The PDK used here is IHP SG13G2 with a modified .lib file: the timing, capacitance and power values were changed, while the .lef, .gds and wire RC files are unchanged. All results below are for the modified .lib, and differ from what the original PDK gives.

===== src/rtl/display_pkg.sv =====
// Shared types and constants for the occupancy display path.
package display_pkg;

    typedef enum logic [1:0] {
        IDLE  = 2'd0,
        SHIFT = 2'd1,
        DONE  = 2'd2
    } state_t;

    localparam logic [3:0] BCD_NINE = 4'h9;

    // Largest value representable with the given number of decimal digits.
    function automatic longint unsigned max_decimal(input int unsigned digits);
        longint unsigned p;
        p = 64'd1;
        for (int unsigned i = 0; i < digits; i++) begin
            p = p * 64'd10;
        end
        return p - 64'd1;
    endfunction

endpackage


===== src/rtl/bcd_digit_adjust.sv =====
// Double-dabble digit correction: add 3 to any BCD digit of 5 or more.
module bcd_digit_adjust (
    input  logic [3:0] i_digit,
    output logic [3:0] o_digit
);

    assign o_digit = (i_digit >= 4'd5) ? (i_digit + 4'd3) : i_digit;

endmodule


===== src/rtl/bin_to_bcd_serial.sv =====
// Serial shift-and-add-3 binary-to-BCD converter with start/done handshake
// and saturation to all nines when the input exceeds the display range.
module bin_to_bcd_serial
    import display_pkg::*;
#(
    parameter int unsigned BIN_W  = 16,
    parameter int unsigned DIGITS = 4
) (
    input  logic                  clk_i,
    input  logic                  rst_ni,
    input  logic                  start_i,
    input  logic [BIN_W-1:0]      binary_i,
    output logic                  ready_o,
    output logic                  done_o,
    output logic [4*DIGITS-1:0]   bcd_o,
    output logic                  overflow_o
);

    localparam int unsigned     BCD_W    = 4 * DIGITS;
    localparam longint unsigned MAX_DEC  = max_decimal(DIGITS);
    localparam bit              CAN_OVF  = (BIN_W >= 64) ? 1'b1
                                         : (((64'd1 << BIN_W) - 64'd1) > MAX_DEC);
    localparam int unsigned     CNT_W    = (BIN_W > 1) ? $clog2(BIN_W) : 1;
    localparam logic [CNT_W-1:0] CNT_LOAD = CNT_W'(BIN_W - 1);

    state_t             r_state;
    logic [BIN_W-1:0]   r_shift;
    logic [BCD_W-1:0]   r_work;
    logic [BCD_W-1:0]   r_bcd;
    logic [CNT_W-1:0]   r_cnt;
    logic               r_ovf_pend;
    logic               r_ready;
    logic               r_done;
    logic               r_overflow;

    logic [BCD_W-1:0]   w_adj;
    logic [BCD_W-1:0]   w_work_next;
    logic [BIN_W-1:0]   w_shift_next;
    logic               w_drop;
    logic               w_ovf_in;

    for (genvar g = 0; g < DIGITS; g++) begin : g_adj
        bcd_digit_adjust u_adj (
            .i_digit (r_work[4*g +: 4]),
            .o_digit (w_adj[4*g +: 4])
        );
    end

    assign {w_drop, w_work_next, w_shift_next} = {w_adj, r_shift, 1'b0};

    if (CAN_OVF) begin : g_ovf
        localparam logic [BIN_W-1:0] MAX_BIN = BIN_W'(MAX_DEC);
        assign w_ovf_in = (binary_i > MAX_BIN);
    end else begin : g_no_ovf
        assign w_ovf_in = 1'b0;
    end

    always_ff @(posedge clk_i or negedge rst_ni) begin
        if (!rst_ni) begin
            r_state    <= IDLE;
            r_shift    <= '0;
            r_work     <= '0;
            r_bcd      <= '0;
            r_cnt      <= '0;
            r_ovf_pend <= 1'b0;
            r_ready    <= 1'b1;
            r_done     <= 1'b0;
            r_overflow <= 1'b0;
        end else begin
            r_done <= 1'b0;
            case (r_state)
                IDLE: begin
                    if (start_i) begin
                        r_shift    <= binary_i;
                        r_work     <= '0;
                        r_cnt      <= CNT_LOAD;
                        r_ovf_pend <= w_ovf_in;
                        r_ready    <= 1'b0;
                        r_state    <= SHIFT;
                    end
                end
                SHIFT: begin
                    r_work     <= w_work_next;
                    r_shift    <= w_shift_next;
                    // A bit leaving the top digit implies overflow; folding it in
                    // keeps the pending flag consistent without changing results.
                    r_ovf_pend <= r_ovf_pend | w_drop;
                    if (r_cnt == '0) begin
                        r_state <= DONE;
                    end else begin
                        r_cnt <= r_cnt - 1'b1;
                    end
                end
                DONE: begin
                    r_bcd      <= r_ovf_pend ? {DIGITS{BCD_NINE}} : r_work;
                    r_overflow <= r_ovf_pend;
                    r_done     <= 1'b1;
                    r_ready    <= 1'b1;
                    r_state    <= IDLE;
                end
                default: begin
                    r_ready <= 1'b1;
                    r_state <= IDLE;
                end
            endcase
        end
    end

    assign ready_o    = r_ready;
    assign done_o     = r_done;
    assign bcd_o      = r_bcd;
    assign overflow_o = r_overflow;

endmodule


===== config.mk =====
export PLATFORM = ihp-sg13g2
export DESIGN_NAME = bin_to_bcd_serial
export DESIGN_NICKNAME = d
export VERILOG_FILES = /design/src/rtl/display_pkg.sv /design/src/rtl/bcd_digit_adjust.sv /design/src/rtl/bin_to_bcd_serial.sv
export SDC_FILE = /design/constraint.sdc
export NUM_CORES = 1
export LEC_CHECK = 0
export BUFFER_PORTS_ARGS = -buffer_cell sg13g2_buf_2
export CORE_AREA = 20 20 136 139
export CTS_CLUSTER_DIAMETER = 40
export CTS_CLUSTER_SIZE = 7
export DETAILED_ROUTE_END_ITERATION = 16
export DIE_AREA = 0 0 156 159
export LIB_FILES = /design/modified/sg13g2_stdcell_typ_1p20V_25C.lib
export PLACE_DENSITY_LB_ADDON = 0.2
export REMOVE_ABC_BUFFERS = 1
export SKIP_CTS_REPAIR_TIMING = 1
export SYNTH_ARGS = -nofsm -noshare
export SYNTH_HDL_FRONTEND = slang
export SYNTH_SLANG_ARGS = --single-unit

===== constraint.sdc =====
create_clock -name clk_i -period 3 [get_ports clk_i]
set_clock_uncertainty 0.05 [all_clocks]
set_input_delay 0.45 -clock clk_i [delete_from_list [all_inputs] [get_ports clk_i]]
set_output_delay 0.45 -clock clk_i [all_outputs]
set_load 0.02 [all_outputs]

===== ihp-sg13g2_excerpts/config.mk =====
# Some lines of ihp-sg13g2/config.mk
# A value set with ?= is a default, which the design's own settings replace.
export DONT_USE_CELLS += \
sg13g2_lgcp_1 \
sg13g2_sighold \
sg13g2_slgcp_1 \
sg13g2_dfrbp_2
export IO_PLACER_V ?= Metal2
export IO_PLACER_H ?= Metal3
export CORE_MARGIN ?= 17.5
export PLACE_DENSITY ?= 0.65
export MIN_ROUTING_LAYER    ?= Metal2
export MAX_ROUTING_LAYER    ?= Metal5

===== ihp-sg13g2_excerpts/tech.lef =====
# Some lines of ihp-sg13g2/lef/sg13g2_tech.lef
LAYER Metal1
  TYPE ROUTING ;
  DIRECTION HORIZONTAL ;
  PITCH 0.42 ;
  WIDTH 0.16 ;
END Metal1
LAYER Metal2
  TYPE ROUTING ;
  DIRECTION VERTICAL ;
  PITCH 0.48 ;
  WIDTH 0.20 ;
END Metal2
LAYER Metal3
  TYPE ROUTING ;
  DIRECTION HORIZONTAL ;
  PITCH 0.42 ;
  WIDTH 0.20 ;
END Metal3
LAYER Metal4
  TYPE ROUTING ;
  DIRECTION VERTICAL ;
  PITCH 0.48 ;
  WIDTH 0.20 ;
END Metal4
LAYER Metal5
  TYPE ROUTING ;
  DIRECTION HORIZONTAL ;
  PITCH 0.42 ;
  WIDTH 0.20 ;
END Metal5
# Some lines of ihp-sg13g2/lef/sg13g2_stdcell.lef
SITE CoreSite
  CLASS CORE ;
  SIZE 0.48 BY 3.78 ;
END CoreSite

===== ihp-sg13g2_excerpts/setRC.tcl =====
# Some lines of ihp-sg13g2/setRC.tcl
# Resistance in kohm and capacitance in pF, per um of wire. Final timing uses extracted values instead.
set_layer_rc -layer Metal2 -resistance 2.53519E-03 -capacitance 1.69121E-04
set_layer_rc -layer Metal3 -resistance 1.54329E-03 -capacitance 1.82832E-04
set_layer_rc -layer Metal4 -resistance 6.31424E-04 -capacitance 1.66454E-04
set_layer_rc -layer Metal5 -resistance 6.84051E-04 -capacitance 8.57431E-05
set_wire_rc -signal -resistance 2.07259E-03 -capacitance 1.73072E-04
set_wire_rc -clock -resistance 2.48603E-03 -capacitance 1.44812E-04

===== ihp-sg13g2_excerpts/modified/cells.lib =====
/* modified .lib: these are not the original PDK's values */
/* Excerpt of the modified library that the flow read. Cells: for some kinds of gate, the type with
   the most total area after synthesis of the first run. Some cells of the worst setup path after
   synthesis of the first run are included. Delay tables are given for some arcs of that path, cut
   to the rows and columns near its slews and loads. The other tables are samples, cut to their
   first index points. Other cells, attributes and tables are omitted. */
/* /design/modified/sg13g2_stdcell_typ_1p20V_25C.lib (modified) */
library (sg13g2_stdcell_typ_1p20V_25C) {
  delay_model : table_lookup;
  capacitive_load_unit (1,pf);
  leakage_power_unit : "1pW";
  time_unit : "1ns";
  voltage_unit : "1V";
  nom_voltage : 1.2;
  power_lut_template (POWER_7x7ds1) {
    variable_1 : input_transition_time;
    variable_2 : total_output_net_capacitance;
  }
  lu_table_template (TIMING_DELAY_7x7ds1) {
    variable_1 : input_net_transition;
    variable_2 : total_output_net_capacitance;
  }
  power_lut_template (passive_POWER_7x1ds1) {
    variable_1 : input_transition_time;
  }
  cell (sg13g2_a21oi_1) {
    area : 9.072;
    cell_leakage_power : 238.112;
    pin (Y) {
      direction : "output";
      function : "!((A1*A2)+B1)";
      timing () {
        related_pin : "A1";
        timing_sense : negative_unate;
        timing_type : combinational;
        cell_rise (TIMING_DELAY_7x7ds1) {
          index_1 ("0.0186, 0.0966, 0.174");
          index_2 ("0.001, 0.0234");
          values ( \
            "0.0591069, 0.225166", \
            "0.0915362, 0.266064", \
            "0.109288, 0.30045" \
          );
        }
      }
    }
    pin (A1) {
      direction : "input";
      capacitance : 0.00235086;
    }
    pin (A2) {
      direction : "input";
      capacitance : 0.0023786;
    }
    pin (B1) {
      direction : "input";
      capacitance : 0.00224507;
    }
  }
  cell (sg13g2_and2_1) {
    area : 9.072;
    cell_leakage_power : 184.397;
    pin (X) {
      direction : "output";
      function : "(A*B)";
      timing () {
        related_pin : "A";
        timing_sense : positive_unate;
        timing_type : combinational;
        cell_rise (TIMING_DELAY_7x7ds1) {
          index_1 ("0.0186, 0.0966, 0.174");
          index_2 ("0.001, 0.0234, 0.039");
          values ( \
            "0.100109, 0.203974, 0.269965", \
            "0.148716, 0.25405, 0.319927", \
            "0.180613, 0.287194, 0.353412" \
          );
        }
      }
    }
    pin (A) {
      direction : "input";
      capacitance : 0.00226288;
    }
    pin (B) {
      direction : "input";
      capacitance : 0.00225715;
    }
  }
  cell (sg13g2_buf_8) {
    area : 23.5872;
    cell_leakage_power : 1897.97;
    pin (X) {
      direction : "output";
      function : "A";
      timing () {
        related_pin : "A";
        timing_sense : positive_unate;
        timing_type : combinational;
        cell_rise (TIMING_DELAY_7x7ds1) {
          index_1 ("0.0186, 0.0966");
          index_2 ("0.001, 0.1872");
          values ( \
            "0.0832469, 0.191779", \
            "0.139581, 0.249866" \
          );
        }
      }
    }
    pin (A) {
      direction : "input";
      capacitance : 0.00676697;
    }
  }
  cell (sg13g2_dfrbpq_1) {
    area : 48.9888;
    cell_leakage_power : 1133.35;
    pin (Q) {
      direction : "output";
      function : "IQ";
      timing () {
        related_pin : "CLK";
        timing_sense : non_unate;
        timing_type : rising_edge;
        cell_rise (TIMING_DELAY_7x7ds1) {
          index_1 ("0.0186, 0.0966");
          index_2 ("0.001, 0.0234, 0.039");
          values ( \
            "0.267294, 0.378861, 0.452931", \
            "0.33154, 0.44409, 0.518359" \
          );
        }
      }
    }
    pin (CLK) {
      direction : "input";
      capacitance : 0.00268659;
      internal_power () {
        rise_power (passive_POWER_7x1ds1) {
          index_1 ("0.0186, 0.0966");
          values ( \
            "0.00850604, 0.00820859" \
          );
        }
      }
    }
    pin (D) {
      direction : "input";
      capacitance : 0.00137703;
    }
    pin (RESET_B) {
      direction : "input";
      capacitance : 0.00493406;
    }
    ff (IQ,IQN) {
      clear : "RESET_B'";
      clocked_on : "CLK";
      next_state : "D";
    }
  }
  cell (sg13g2_inv_1) {
    area : 5.4432;
    cell_leakage_power : 78.754;
    pin (Y) {
      direction : "output";
      function : "!(A)";
      timing () {
        related_pin : "A";
        timing_sense : negative_unate;
        timing_type : combinational;
        cell_rise (TIMING_DELAY_7x7ds1) {
          index_1 ("0.0186, 0.0966");
          index_2 ("0.001, 0.0234, 0.039");
          values ( \
            "0.0339318, 0.14008, 0.211426", \
            "0.0657251, 0.210175, 0.284364" \
          );
        }
      }
    }
    pin (A) {
      direction : "input";
      capacitance : 0.0029248;
    }
  }
  cell (sg13g2_mux2_1) {
    area : 18.144;
    cell_leakage_power : 443.41;
    pin (X) {
      direction : "output";
      function : "(!S*A0)+(S*A1)";
      timing () {
        related_pin : "A0";
        timing_sense : positive_unate;
        timing_type : combinational;
        cell_fall (TIMING_DELAY_7x7ds1) {
          index_1 ("0.0186, 0.0966, 0.174");
          index_2 ("0.001, 0.0234");
          values ( \
            "0.133144, 0.235114", \
            "0.176433, 0.279896", \
            "0.209228, 0.315799" \
          );
        }
      }
      internal_power () {
        related_pin : "S";
        rise_power (POWER_7x7ds1) {
          index_1 ("0.0186, 0.0966, 0.174");
          index_2 ("0.001, 0.0234");
          values ( \
            "0.00726142, 0.0075659", \
            "0.00718834, 0.00747738", \
            "0.00716338, 0.00739578" \
          );
        }
      }
    }
    pin (A0) {
      direction : "input";
      capacitance : 0.00275274;
    }
    pin (A1) {
      direction : "input";
      capacitance : 0.00285576;
    }
    pin (S) {
      direction : "input";
      capacitance : 0.00499981;
    }
  }
  cell (sg13g2_nand2b_1) {
    area : 9.072;
    cell_leakage_power : 219.937;
    pin (Y) {
      direction : "output";
      function : "!(!A_N*B)";
      timing () {
        related_pin : "A_N";
        timing_sense : positive_unate;
        timing_type : combinational;
        cell_rise (TIMING_DELAY_7x7ds1) {
          index_1 ("0.0186, 0.0966, 0.174");
          index_2 ("0.001, 0.0234");
          values ( \
            "0.0536526, 0.12109", \
            "0.0880043, 0.15603", \
            "0.109669, 0.178317" \
          );
        }
      }
    }
    pin (A_N) {
      direction : "input";
      capacitance : 0.00190585;
    }
    pin (B) {
      direction : "input";
      capacitance : 0.00257156;
    }
  }
  cell (sg13g2_nor2b_2) {
    area : 12.7008;
    pin (Y) {
      direction : "output";
      function : "!(A+!B_N)";
      timing () {
        related_pin : "B_N";
        timing_sense : positive_unate;
        timing_type : combinational;
        cell_rise (TIMING_DELAY_7x7ds1) {
          index_1 ("0.0186, 0.0966");
          index_2 ("0.001, 0.0468");
          values ( \
            "0.0793429, 0.216122", \
            "0.11775, 0.254648" \
          );
        }
      }
    }
    pin (A) {
      direction : "input";
      capacitance : 0.00510449;
    }
    pin (B_N) {
      direction : "input";
      capacitance : 0.00241242;
    }
  }
  cell (sg13g2_nor3_1) {
    area : 9.072;
    cell_leakage_power : 167.348;
    pin (Y) {
      direction : "output";
      function : "!(A+B+C)";
    }
    pin (A) {
      direction : "input";
      capacitance : 0.00270988;
    }
    pin (B) {
      direction : "input";
      capacitance : 0.00272003;
    }
    pin (C) {
      direction : "input";
      capacitance : 0.00260888;
    }
  }
  cell (sg13g2_o21ai_1) {
    area : 9.072;
    cell_leakage_power : 315.334;
    pin (Y) {
      direction : "output";
      function : "!((A1+A2)*B1)";
      timing () {
        related_pin : "A1";
        timing_sense : negative_unate;
        timing_type : combinational;
        cell_rise (TIMING_DELAY_7x7ds1) {
          index_1 ("0.0186, 0.0966");
          index_2 ("0.001, 0.0234");
          values ( \
            "0.0915729, 0.306369", \
            "0.130627, 0.350764" \
          );
        }
      }
      internal_power () {
        related_pin : "B1";
        rise_power (POWER_7x7ds1) {
          index_1 ("0.0186, 0.0966");
          index_2 ("0.001, 0.0234");
          values ( \
            "0.00158805, 0.00206962", \
            "0.00144423, 0.0018483" \
          );
        }
      }
    }
    pin (A1) {
      direction : "input";
      capacitance : 0.00320297;
    }
    pin (A2) {
      direction : "input";
      capacitance : 0.00317357;
    }
    pin (B1) {
      direction : "input";
      capacitance : 0.00304915;
    }
  }
  cell (sg13g2_or2_1) {
    area : 9.072;
    cell_leakage_power : 158.555;
    pin (X) {
      direction : "output";
      function : "(A+B)";
      timing () {
        related_pin : "A";
        timing_sense : positive_unate;
        timing_type : combinational;
        cell_rise (TIMING_DELAY_7x7ds1) {
          index_1 ("0.0186, 0.0966, 0.174");
          index_2 ("0.001, 0.0234, 0.039");
          values ( \
            "0.0930051, 0.201863, 0.273527", \
            "0.154325, 0.264046, 0.335798", \
            "0.19387, 0.305026, 0.37671" \
          );
        }
      }
    }
    pin (A) {
      direction : "input";
      capacitance : 0.00237;
    }
    pin (B) {
      direction : "input";
      capacitance : 0.00220524;
    }
  }
  cell (sg13g2_xnor2_1) {
    area : 14.5152;
    cell_leakage_power : 531.714;
    pin (Y) {
      direction : "output";
      function : "!(A^B)";
      timing () {
        related_pin : "A";
        timing_sense : non_unate;
        timing_type : combinational;
        cell_rise (TIMING_DELAY_7x7ds1) {
          index_1 ("0.0186, 0.0966, 0.174");
          index_2 ("0.001, 0.0234, 0.039");
          values ( \
            "0.0685391, 0.234883, 0.348197", \
            "0.103242, 0.275415, 0.389188", \
            "0.124799, 0.310422, 0.425178" \
          );
        }
      }
    }
    pin (A) {
      direction : "input";
      capacitance : 0.00489096;
    }
    pin (B) {
      direction : "input";
      capacitance : 0.00442683;
    }
  }
}

(results with the modified .lib)
# Yosys cells after proc, flatten, opt, wreduce, memory -nomap -nowiden
# Index checks and enable logic that the tools add are counted.
# totals
register_bits,58
inputBits,19
out_inout_bits,19
wordCells,53
# op_classes
bitwise_logic,2
add_sub_neg,5
eq_ne,5
magnitude_cmp,5
n_reduce_logical,7
n_mux,20
# op_table
operator,count
$pmux W16 S2,2
$mux W16,3
$mux W4,6
$add A4 B2 Y4 const B,4
$ge A4 B3 Y1 const B,4
$gt A16 B14 Y1 const B,1
$pmux W4 S2,1
$ne A2 B2 Y1 const B,3
$reduce_and A2 Y1,3
$logic_not A4 Y1,1
$mux W2,2
$pmux W1 S2,2
$pmux W2 S2,1
$sub A4 B1 Y4 const B,1
$mux W1,3
$reduce_and A3 Y1,1
$eq A2 B1 Y1 const B,1
$eq A2 B2 Y1 const B,1
$logic_not A2 Y1,1
$reduce_bool A2 Y1,1
$not A1 Y1,1
$or A1 B1 Y1,1

# Depth between registers and ports, before layout
# Gate-level depths: netlist of the first run.
# logic_depth
ltp_word,4
ltp_mapped,7
ltp_nobuf,4

# Modules after synthesis
# Synthesis of the first run repeated with hierarchy kept, for this count alone.
# hier_totals
cells_unflattened,277
area_unflattened_um2,5264.5
# modules_own_cells
module,instances,area_each_um2,cells_per_inst,seq_area_each_um2
bin_to_bcd_serial,1,4698.6,225,2841.4
bcd_digit_adjust,4,141.5,13,0.0

# Worst setup path after synthesis of the first run
# OpenSTA, ideal clock, no wires.
# synth_timing
kind,reg-to-reg
start,reg r_state[0]
end,reg r_shift[10]
required_ps,2735
n_path_buf,3
setup_slack_ps,1595
arrival_time_ps,1140
path_stages_with_launch,7
path_cell_list,dfrbpq_1 -> buf_8 -> nor2b_2 -> buf_8 -> buf_16 -> mux2_1 -> mux2_1
# synth_between
elab_chain_len,3
word_cells_on_any_way,6
cone_classes,eq/ne: 2; mux: 1; reduce/logical: 3
# synth_rtl
element,line_no,text
"start, declared",bin_to_bcd_serial.sv:26,state_t r_state;
"start signal, assigned",bin_to_bcd_serial.sv:60,r_state <= IDLE;
"start signal, assigned",bin_to_bcd_serial.sv:79,r_state <= SHIFT;
"start signal, assigned",bin_to_bcd_serial.sv:89,r_state <= DONE;
$eq A2 B1 Y1 / $logic_not A2 Y1 (equally long branches),bin_to_bcd_serial.sv:71,case (r_state)
$reduce_bool A2 Y1 (no source line) / $ne A2 B2 Y1 (equally long branches),n/a,
$reduce_and A2 Y1 (no source line),n/a,
"end signal, assigned",bin_to_bcd_serial.sv:74,r_shift <= binary_i;
"end signal, assigned",bin_to_bcd_serial.sv:84,r_shift <= w_shift_next;
"end, declared",bin_to_bcd_serial.sv:27,logic [BIN_W-1:0] r_shift;
# Several ways; a longest one is shown, not always the timed one.
# A chain may end at the register's enable or synchronous reset.

# Worst setup path after layout of the first run
# layout_timing
start,reg r_state[0]
end,reg r_work[12]
# layout_between
elab_chain_len,3
word_cells_on_any_way,6
cone_classes,eq/ne: 2; mux: 1; reduce/logical: 3
# layout_rtl
element,line_no,text
$eq A2 B1 Y1 / $logic_not A2 Y1 (equally long branches),bin_to_bcd_serial.sv:71,
$reduce_bool A2 Y1 (no source line) / $ne A2 B2 Y1 (equally long branches),n/a,
$reduce_and A2 Y1 (no source line),n/a,
"end signal, assigned",bin_to_bcd_serial.sv:83,r_work <= w_work_next;
"end, declared",bin_to_bcd_serial.sv:28,logic [BCD_W-1:0] r_work;
# Several ways; a longest one is shown, not always the timed one.

# Use of the excerpt's cells after synthesis of the first run
# synth_cells_by_type
cell_type,count,total_area_um2
dfrbpq_1,58,2841.4
mux2_1,22,399.2
o21ai_1,32,290.3
nor3_1,19,172.4
buf_8,7,165.1
nand2b_1,18,163.3
a21oi_1,16,145.2
inv_1,20,108.9
xnor2_1,4,58.1
or2_1,6,54.4
nor2b_2,1,12.7
and2_1,1,9.1
types not in the excerpt (14),76,779.8
total,280,5199.7

# Worst setup path after synthesis of the first run, arc by arc
# OpenSTA, ideal clock, no wires.
# synth_launch
kind,reg-to-reg
launch_clock_arrival_ns,0.0000
# synth_arcs
cell_type,pins,edge_in_out,input_transition_ns,fanout,load_pF,arc_delay_ns,t_out_ns
dfrbpq_1,CLK -> Q,rise -> rise,0.0000,1,0.0069,0.2812,0.2812
buf_8,A -> X,rise -> rise,0.0679,8,0.0216,0.1310,0.4122
nor2b_2,B_N -> Y,rise -> rise,0.0395,1,0.0069,0.1072,0.5194
buf_8,A -> X,rise -> rise,0.0501,8,0.0490,0.1341,0.6535
buf_16,A -> X,rise -> rise,0.0578,10,0.0469,0.1252,0.7787
mux2_1,S -> X,rise -> fall,0.0407,1,0.0027,0.2098,0.9885
mux2_1,A0 -> X,fall -> fall,0.0480,1,0.0014,0.1512,1.1397
# synth_capture
arrival_time_ns,1.1397
required_ns,2.7346
setup_slack_ns,1.5948

(results with the modified .lib)
==> run_results.csv, run 1 <==
group,metric,value,unit
placement,post-dp-hpwl,6150,um
run_status,violations,"max-fanout violations",
sta,grt_setup_unrepaired,"no",
sta,timing.slew.headroom,83.9,%
sta,tightest_slew,0.404,ns
clock_network,htree_num_levels,4,
sta,maxClockFrequency,517,MHz
floorplan,die_h,159,um
placement,dpl_cell_area,0.00542,sq mm
global_routing,grt_first_pass_wirelength,13600,um
pwr,leakagePower,1070,nW
synth,post_synth_instance_area,0.00520,sq mm
floorplan,die-area,0.0248,sq mm
sta,finalHoldWorstSlack,0.240,ns
finish,nets,361,
clock_network,cts_buffers,17,
floorplan,io_pins,38,
synth,synth.yosys.seq_area_share,54.6,%
sta,setup_ws,1.07,ns
floorplan,core.rowCount,30,
clock_network,worst_skew_pair.late_latency,0.47,ns
sta,timing.final.hold_violations,0,
pwr,intPower,1.64,mW
placement,io_buffers,37,
worst_setup_path,r2r_cells,5,
placement,routabilityCongestion,0.481,
worst_setup_path,worstPathArrival,2.15,ns
pwr,netSwitchingPower,0.585,mW
route,avgViaCountPerCell,6.07,
route,routed_wirelength,8360,um
synth,netlist_instances,280,
global_routing,global_route.usage.total,4.87,%
pwr,power.sequential.fraction,52.8,%
global_routing,antenna_found_initial,0,
worst_setup_path,critPathRequiredTime,3.21,ns
clock_network,cts_max_path_buffers,2,
clock_network,clock_sinks,58,
sta,post-route-min-period,1.93,ns
route,detail_route.wl_per_cell,24.1,um
clock_network,clock-root-buffer,"sg13g2_buf_4",
clock_network,clk_pin_slew,0.05,ns
sta,fin_setup_tns,0,ns
route,pre_repair_dr_iteration_count,4,
pwr,switching_share,26.3,%
job,maxCapViolations,0,
sta,post-route-period-util,64.5,%
global_routing,first_global_vias,2153,
sta,setup_violations,0,
route,vias,2101,
floorplan,num_tap_cells,0,
finish,final_area,0.00584,sq mm
finish,fraction_of_final_layout_cells_sized_beyond_drive_strength_1,18.5,%
sta,slew_viol_final,0,
worst_setup_path,cp_max_fo,8,
pwr,comb_power_share,23.5,%
synth,synth_cell_type_count,26,
min_path,type_of_the_worst_min_delay_path,"in -> reg",
finish,area_delta_synth_final,12.3,%
min_path,worst_hold_path.num_cells,3,
synth,yosys_most_used_dff,"sg13g2_dfrbpq_1",
route,antenna_violating_nets_post_route,0,
clock_network,cts_tree,"done",
worst_setup_path,critical_path_class,"reg -> reg",
pwr,power_density,381,mW/mm^2
route,first_iter_violations,77,
floorplan,fp.coreArea,0.0131,sq mm
route,drc_errors,0,
sta,drv_fanout,1,
pwr,vdd_ir_drop_max,4.10,mV
synth,yosysWarnings,1,
global_routing,largest_net_degree_at_the_start_of_global_routing,17,
floorplan,initial_core_util,39.6,%
synth,post_synth.cell_area_avg,18.6,sq um
synth,yosys_register_bits,58,
worst_setup_path,worstSetupStartpointType,"flip-flop",
pwr,power.clock.fraction,23.7,%
run_status,status,"complete, but fails checks",
finish,fraction_of_the_core_area_covered_by_cells_at_the_end_of_the_flow,44.5,%
finish,antenna-diode-count,0,
floorplan,die-width,156,um
placement,dp_worst_setup_slack,0.960,ns
worst_setup_path,endpoint_kind,"flip-flop",
global_routing,sum_of_overflow_across_all_layers_after_global_routing,0,
## flip-flops by register name, summed over array words and instances (netlist names)
register	flops
bcd_o	16
done_o	1
overflow_o	1
r_cnt	4
r_ovf_pend	1
r_shift	16
r_state	2
r_work	16
ready_o	1
## synth_stat cells, types with 2 or more instances
master,number,area (sq um)
sg13g2_mux2_2,7,140
sg13g2_nor2b_1,3,27.2
sg13g2_mux2_1,22,399
sg13g2_nand3_1,5,45.4
sg13g2_nor2_1,11,79.8
sg13g2_a22oi_1,11,119
sg13g2_nor4_1,2,21.8
sg13g2_nand2_1,19,138
sg13g2_buf_8,7,165
sg13g2_nand2b_1,18,163
sg13g2_buf_2,3,27.2
sg13g2_a21oi_1,16,145
sg13g2_inv_1,20,109
sg13g2_buf_1,8,58.1
sg13g2_xnor2_1,4,58.1
sg13g2_dfrbpq_1,58,2840
sg13g2_or2_1,6,54.4
sg13g2_nor3_1,19,172
sg13g2_a21o_1,3,38.1
sg13g2_o21ai_1,32,290
## kinds of logic (layout without fill, tap and decap cells)
family          Yosys count  in the layout  synth area share, %
compound gates           62             62                 11.4
flops                    58             58                 54.6
buf+inv                  40            106                 8.06
simple gates             87             87                 14.4
xor+xnor                  4              4                 1.12
mux                      29             29                 10.4
## path summary, 6_finish.rpt
| path | from | endpoint | slack (ns) |
|---|---|---|---|
| min in group asynchronous | rst_ni | r_cnt[2]$_DFFE_PN0P_ | 0.34 |
| setup / recovery | r_state[0]$_DFFE_PN0P_ | r_work[12]$_DFFE_PN0P_ | 1.07 |
| hold reg to reg | bcd_o[1]$_DFFE_PN0P_ | bcd_o[1]$_DFFE_PN0P_ | 0.41 |
| setup reg to reg | r_state[0]$_DFFE_PN0P_ | r_work[12]$_DFFE_PN0P_ | 1.07 |
| max in group asynchronous | rst_ni | r_state[0]$_DFFE_PN0P_ | 1.75 |
| hold / removal | binary_i[0] | r_shift[0]$_DFFE_PN0P_ | 0.24 |
## layer usage
layer	up-vias	routed length (um)	global-route usage (%)
Metal1	1133	-	-
Metal2	947	4530	12.1
Metal3	21	3750	7.81
Metal4	0	72	0
Metal5	-	0	0
## power by group through the flow
stage          combinational [mW]  clock, mW  sequential, mW
2_1_floorplan               0.406          0            1.15
3_3_place_gp                0.516          0            1.18
3_5_place_dp                0.525          0            1.19
4_1_cts                     0.527      0.545            1.18
5_1_grt                     0.589      0.578            1.20
6_report                    0.523      0.529            1.18
## through the flow
stage          total power [mW]  std cells
2_1_floorplan              1.56        260
3_3_place_gp               1.70        323
3_5_place_dp               1.71        323
4_1_cts                    2.25        346
5_1_grt                    2.37        346
6_report                   2.23        346
## worst max-delay path: stages (launching register included)
cell	delay, ns
sg13g2_dfrbpq_1	0.42
sg13g2_o21ai_1	0.43
sg13g2_buf_1	0.35
sg13g2_buf_1	0.27
sg13g2_a22oi_1	0.14
sg13g2_inv_1	0.08
## placed cells by master, fill, tap and decap left out
cell and instances:
sg13g2_xnor2_1 4, sg13g2_a22oi_1 11, sg13g2_mux2_2 7, sg13g2_or2_1 6, sg13g2_nor2b_2 1, sg13g2_inv_1 26
sg13g2_nand3_1 5, sg13g2_nand4_1 1, sg13g2_nor4_1 2, sg13g2_a21o_1 3, sg13g2_a21oi_1 16, sg13g2_nand2b_2 1
sg13g2_buf_1 25, sg13g2_mux2_1 22, sg13g2_dfrbpq_1 58, sg13g2_buf_4 1, sg13g2_and2_1 1, sg13g2_buf_8 16
sg13g2_nor2b_1 3, sg13g2_o21ai_1 32, sg13g2_nand2_1 19, sg13g2_nor3_1 19, sg13g2_nor2_1 11, sg13g2_nand2b_1 18
sg13g2_buf_2 38
## layout make-up
cell class	instances	area, sq um
Sequential cell	58	2840
Clock buffer	17	392
Inverter	20	109
Multi-Input combinational cell	182	1940
Timing Repair Buffer	63	526
Clock inverter	6	32.7
Fill cell	815	7280
(Power assumes the default switching activity.)
==> run 2: changes to the inputs <==
==> constraint.sdc (replaced) <==
create_clock -name clk_i -period 1.6 [get_ports clk_i]
set_clock_uncertainty 0.05 [all_clocks]
set_input_delay 0.24 -clock clk_i [delete_from_list [all_inputs] [get_ports clk_i]]
set_output_delay 0.24 -clock clk_i [all_outputs]
set_load 0.02 [all_outputs]
(results with the modified .lib)
==> run_results.csv, run 2 (synthesis gave the netlist of run 1 again) <==
group,metric,value,unit
clock_network,cts_max_path_buffers,2,
clock_network,clk_pin_slew,0.05,ns
route,pre_repair_dr_iteration_count,4,
global_routing,antenna_found_initial,0,
worst_setup_path,worstPathArrival,1.73,ns
pwr,leakagePower,1070,nW
floorplan,io_pins,38,
route,antenna_violating_nets_post_route,0,
floorplan,die-area,0.0248,sq mm
run_status,status,"complete, but fails checks",
floorplan,die_h,159,um
sta,setup_violations,0,
worst_setup_path,critical_path_buf_inv_count,1,
worst_setup_path,critical_path_class,"reg -> reg",
finish,area_delta_synth_final,14.5,%
clock_network,clock_sinks,58,
route,drc_errors,0,
clock_network,cts_tree,"done",
job,maxCapViolations,0,
sta,finalHoldWorstSlack,0.0187,ns
placement,placed_cells,333,
floorplan,initial_core_util,39.6,%
clock_network,cts_buffers,17,
placement,routabilityCongestion,0.482,
finish,layout_commonest_cell,"sg13g2_dfrbpq_1",
worst_setup_path,worstPathCellList,"nor2b_2, buf_1, mux2_2, mux2_1",
worst_setup_path,cp_max_fo,5,
sta,tightest_slew,0.319,ns
global_routing,largest_net_degree_at_the_start_of_global_routing,17,
worst_setup_path,worstSetupStartpointType,"flip-flop",
placement,io_buffers,37,
global_routing,grt_first_pass_wirelength,13900,um
finish,nets,373,
route,detail_route.wl_per_cell,24.0,um
run_status,violations,"max-fanout violations",
finish,fraction_of_final_layout_cells_sized_beyond_drive_strength_1,21.2,%
global_routing,global_route.usage.total,5.01,%
floorplan,num_tap_cells,0,
floorplan,die-width,156,um
global_routing,sum_of_overflow_across_all_layers_after_global_routing,0,
pwr,power_density,706,mW/mm^2
sta,fin_setup_tns,0,ns
sta,post-route-period-util,93.6,%
sta,drv_fanout,1,
sta,timing.final.hold_violations,0,
clock_network,htree_num_levels,4,
worst_setup_path,endpoint_kind,"flip-flop",
finish,non_filler_cells_final,358,
sta,post-route-min-period,1.50,ns
pwr,vdd_ir_drop_max,5.48,mV
min_path,type_of_the_worst_min_delay_path,"in -> reg",
worst_setup_path,largest_stage_delay_on_the_critical_path,0.38,ns
route,avgViaCountPerCell,5.92,
clock_network,worst_skew_pair.late_latency,0.48,ns
finish,final_cell_mix,"sg13g2_dfrbpq_1, sg13g2_buf_2, sg13g2_o21ai_1, sg13g2_inv_1, sg13g2_buf_1",
sta,timing.slew.headroom,87.3,%
placement,post-dp-hpwl,6340,um
worst_setup_path,critical_path.top_delay_family,"multiplexers",
worst_setup_path,critPathRequiredTime,1.83,ns
floorplan,fp.coreArea,0.0131,sq mm
global_routing,first_global_vias,2243,
sta,slew_viol_final,0,
finish,antenna-diode-count,0,
route,vias,2121,
sta,maxClockFrequency,667,MHz
route,first_iter_violations,81,
floorplan,core.rowCount,30,
route,routed_wirelength,8580,um
worst_setup_path,cpMaxStageDelayCell,"sg13g2_dfrbpq_1",
finish,fraction_of_the_core_area_covered_by_cells_at_the_end_of_the_flow,45.4,%
finish,layout.filler_cells,781,
clock_network,clock-root-buffer,"sg13g2_buf_4",
run 2: cell count changes in the layout (fill, tap and decap cells not counted), sizes merged:
cell	before	now
buf	80	92
run 2: worst min-delay path, cell delays in order:
cell            delay, ns
sg13g2_buf_2         0.09
sg13g2_a22oi_1       0.10
sg13g2_inv_1         0.06
run 2: layout make-up:
class | count | area, sq um | share of cell area, %
Clock buffer | 17 | 392 | 6.58
Timing Repair Buffer | 75 | 639 | 10.7
Sequential cell | 58 | 2840 | 47.7
Clock inverter | 6 | 32.7 | 0.548
Inverter | 20 | 109 | 1.83
Multi-Input combinational cell | 182 | 1940 | 32.6
run 2: worst paths after layout:
path	startpoint	end	slack, ns	cells past startpoint
worst max-delay path	r_state[0]$_DFFE_PN0P_	r_shift[1]$_DFFE_PN0P_	0.10	4
worst min-delay path	binary_i[0]	r_shift[0]$_DFFE_PN0P_	0.02	3
worst max register to register	r_state[0]$_DFFE_PN0P_	r_shift[1]$_DFFE_PN0P_	0.10	4
worst min register to register	bcd_o[2]$_DFFE_PN0P_	bcd_o[2]$_DFFE_PN0P_	0.41	2
max in group asynchronous	rst_ni	r_shift[0]$_DFFE_PN0P_	0.73	3
min in group asynchronous	rst_ni	r_cnt[2]$_DFFE_PN0P_	0.34	2
run 2: power by group:
part	switching (mW)	internal [mW]
Combinational	0.475	0.555
Sequential	0.240	1.95
Clock	0.388	0.594
Total	1.10	3.10
run 2: routing by layer:
metal / up-vias / global-route usage [%] / routed length, um / part of all wire (%)
Metal1: 1153 / - / - / -
Metal5: - / 0 / 0 / 0
Metal3: 20 / 8.41 / 3860 / 45
Metal4: 0 / 0 / 64 / 0.75
Metal2: 948 / 12.0 / 4650 / 54
run 2: metrics by stage:
step	worst slack (ns)	cell area [sq um]	total power [mW]
final	0.102	5950	4.21
after floorplan	-0.747	4890	2.92
after global placement	0.125	5500	3.21
after detailed placement	0.0815	5500	3.23
after global routing	-0.00256	5950	4.47
after CTS	0.0523	5930	4.22
==> run 3: changes to the inputs <==
--- a/config.mk
+++ b/config.mk
@@ -15,6 +15,8 @@
 export PLACE_DENSITY_LB_ADDON = 0.2
 export REMOVE_ABC_BUFFERS = 1
 export SKIP_CTS_REPAIR_TIMING = 1
+export SLEW_MARGIN = 15
 export SYNTH_ARGS = -nofsm -noshare
 export SYNTH_HDL_FRONTEND = slang
+export SYNTH_HIERARCHICAL = 1
 export SYNTH_SLANG_ARGS = --single-unit
(results with the modified .lib)
==> run_results.csv, run 3 <==
group,metric,value,unit
route,vias,2075,
clock_network,clock_sinks,58,
synth,synth_cell_type_count,25,
global_routing,grtUsagemetal3,8.48,%
synth,share_of_synthesized_area_spent_on_multiplexers,13.3,%
sta,timing.final.hold_violations,0,
sta,maxClockFrequency,677,MHz
global_routing,grt.busiest_layer,"Metal2",
route,pre_repair_dr_iteration_count,5,
floorplan,num_tap_cells,0,
finish,final_cell_mix,"sg13g2_dfrbpq_1, sg13g2_buf_2, sg13g2_inv_1, sg13g2_mux2_1",
floorplan,die_h,159,um
finish,fraction_of_final_layout_cells_sized_beyond_drive_strength_1,22.5,%
route,drc_errors,0,
worst_setup_path,critical_path_class,"reg -> reg",
placement,placed_cells,336,
route,antenna_violating_nets_post_route,0,
placement,post-dp-hpwl,6220,um
placement,routabilityCongestion,0.509,
sta,post-route-min-period,1.48,ns
job,maxCapViolations,0,
synth,yosysWarnings,7,
clock_network,cts_tree,"done",
synth,synth-compound-area-share,11.1,%
global_routing,largest_net_degree_at_the_start_of_global_routing,17,
clock_network,worst_skew_pair.late_latency,0.47,ns
route,routed_wirelength,8530,um
synth,synth_area_leaders,"sg13g2_dfrbpq_1, sg13g2_mux2_1, sg13g2_a22oi_1",
finish,non_filler_cells_final,364,
sta,post-route-period-util,92.4,%
worst_setup_path,endpoint_kind,"flip-flop",
synth,post_synth.cell_area_avg,19.0,sq um
clock_network,htree_num_levels,4,
sta,setup_ws,0.122,ns
global_routing,global_route.usage.total,5.00,%
clock_network,cts_buffers,17,
finish,fraction_of_the_core_area_covered_by_cells_at_the_end_of_the_flow,46.5,%
sta,tightest_slew,0.325,ns
worst_setup_path,worstPathArrival,1.69,ns
worst_setup_path,regToRegSetupSlack,0.12,ns
worst_setup_path,cp_max_fo,6,
global_routing,use_metal2,11.8,%
pwr,post-layout-total-power,4.74,mW
finish,layout_commonest_cell,"sg13g2_dfrbpq_1",
min_path,hold_path.startpoint,"binary_i[15]",
synth,yosys-top-cells-count,"sg13g2_dfrbpq_1, sg13g2_inv_1, sg13g2_mux2_1, sg13g2_a22oi_1, sg13g2_nand2_1",
clock_network,clk_pin_slew,0.05,ns
sta,finalHoldWorstSlack,0.141,ns
global_routing,antenna_found_initial,0,
placement,dp_worst_setup_slack,0.0109,ns
pwr,vdd_ir_drop_max,7.06,mV
floorplan,io_pins,38,
worst_setup_path,worstSetupStartpointType,"flip-flop",
min_path,type_of_the_worst_min_delay_path,"in -> reg",
finish,nets,379,
finish,final_area,0.00609,sq mm
placement,io_buffers,37,
global_routing,grt_first_pass_wirelength,13900,um
clock_network,clock-root-buffer,"sg13g2_buf_4",
route,first_iter_violations,81,
finish,layout.filler_cells,796,
floorplan,die-area,0.0248,sq mm
floorplan,die-width,156,um
synth,yosysTopAreaCell,"sg13g2_dfrbpq_1",
synth,synth.yosys.seq_area_share,54.0,%
synth,synth.top_cell.area_share,54.0,%
route,detail_route.wl_per_cell,23.4,um
sta,setup_violations,0,
worst_setup_path,r2r-start,"r_state[0]$_DFFE_PN0P_",
synth,post-synth-top-count-cell,"sg13g2_dfrbpq_1",
sta,fin_setup_tns,0,ns
finish,antenna-diode-count,0,
placement,dpl_cell_area,0.00559,sq mm
global_routing,sum_of_overflow_across_all_layers_after_global_routing,0,
synth,dominant_combinational_cell_family_by_area_after_synthesis,"multiplexers",
sta,drv_fanout,1,
pwr,power_density,778,mW/mm^2
global_routing,first_global_vias,2157,
worst_setup_path,critPathRequiredTime,1.82,ns
sta,grt_setup_unrepaired,"no",
synth,yosys.area_share.simple,11.4,%
synth,netlist_instances,277,
finish,area_delta_synth_final,15.7,%
floorplan,fp.coreArea,0.0131,sq mm
global_routing,grt_use_metal4,0,%
synth,yosys_most_used_dff,"sg13g2_dfrbpq_1",
sta,timing.slew.headroom,87.1,%
synth,yosys_register_bits,58,
pwr,leakagePower,1050,nW
floorplan,initial_core_util,40.1,%
worst_setup_path,crit_start,"r_state[0]$_DFFE_PN0P_",
floorplan,core.rowCount,30,
run_status,status,"complete, but fails checks",
synth,post_synth_instance_area,0.00527,sq mm
sta,slew_viol_final,0,
route,avgViaCountPerCell,5.70,
run_status,violations,"max-fanout violations",
synth,synth_xor_xnor_area_share,1.38,%
clock_network,cts_max_path_buffers,2,
run 3: power breakdown:
group / total [mW] / internal (mW) / switching (mW)
clock network: 0.971 / 0.593 / 0.378
logic: 1.40 / 0.780 / 0.625
registers: 2.36 / 2.09 / 0.278
run 3: metal layers:
metal / wire (um) / up-vias
Metal5: 47 / -
Metal4: 117 / 5
Metal3: 3910 / 22
Metal2: 4460 / 891
Metal1: - / 1157
run 3: cells by family (layout without fill, tap and decap cells):
family / Yosys count / count (layout)
and+or+nand+nor: 72 / 72
muxes: 38 / 38
buffers and inverters: 46 / 133
DFF: 58 / 58
xor gates and xnor gates: 5 / 5
AOI/OAI and AO/OA: 58 / 58
run 3: area by class of cell:
type / instances / area (sq um) / share of cell area, %
clock buffers: 17 / 392 / 6.43
flip-flops and latches: 58 / 2840 / 46.7
inverters: 33 / 187 / 3.07
clock inverters: 6 / 32.7 / 0.536
repair buffers: 77 / 675 / 11.1
multi-input cells: 173 / 1970 / 32.2
run 3: worst paths after layout:
check,end,depth (start not counted)
worst max-delay path,r_shift[7]$_DFFE_PN0P_,4
min in group asynchronous,r_work[6]$_DFFE_PN0P_,2
worst min-delay path,r_ovf_pend$_DFFE_PN0P_,4
worst max register to register,r_shift[7]$_DFFE_PN0P_,4
worst min register to register,ready_o$_DFFE_PN1P_,2
max in group asynchronous,r_state[1]$_DFFE_PN0P_,3
run 3: critical path, cell delays in order (launching register included):
cell and delay [ns]:
sg13g2_dfrbpq_1 0.36, sg13g2_o21ai_1 0.20, sg13g2_buf_2 0.22, sg13g2_buf_2 0.18
sg13g2_mux2_2 0.27
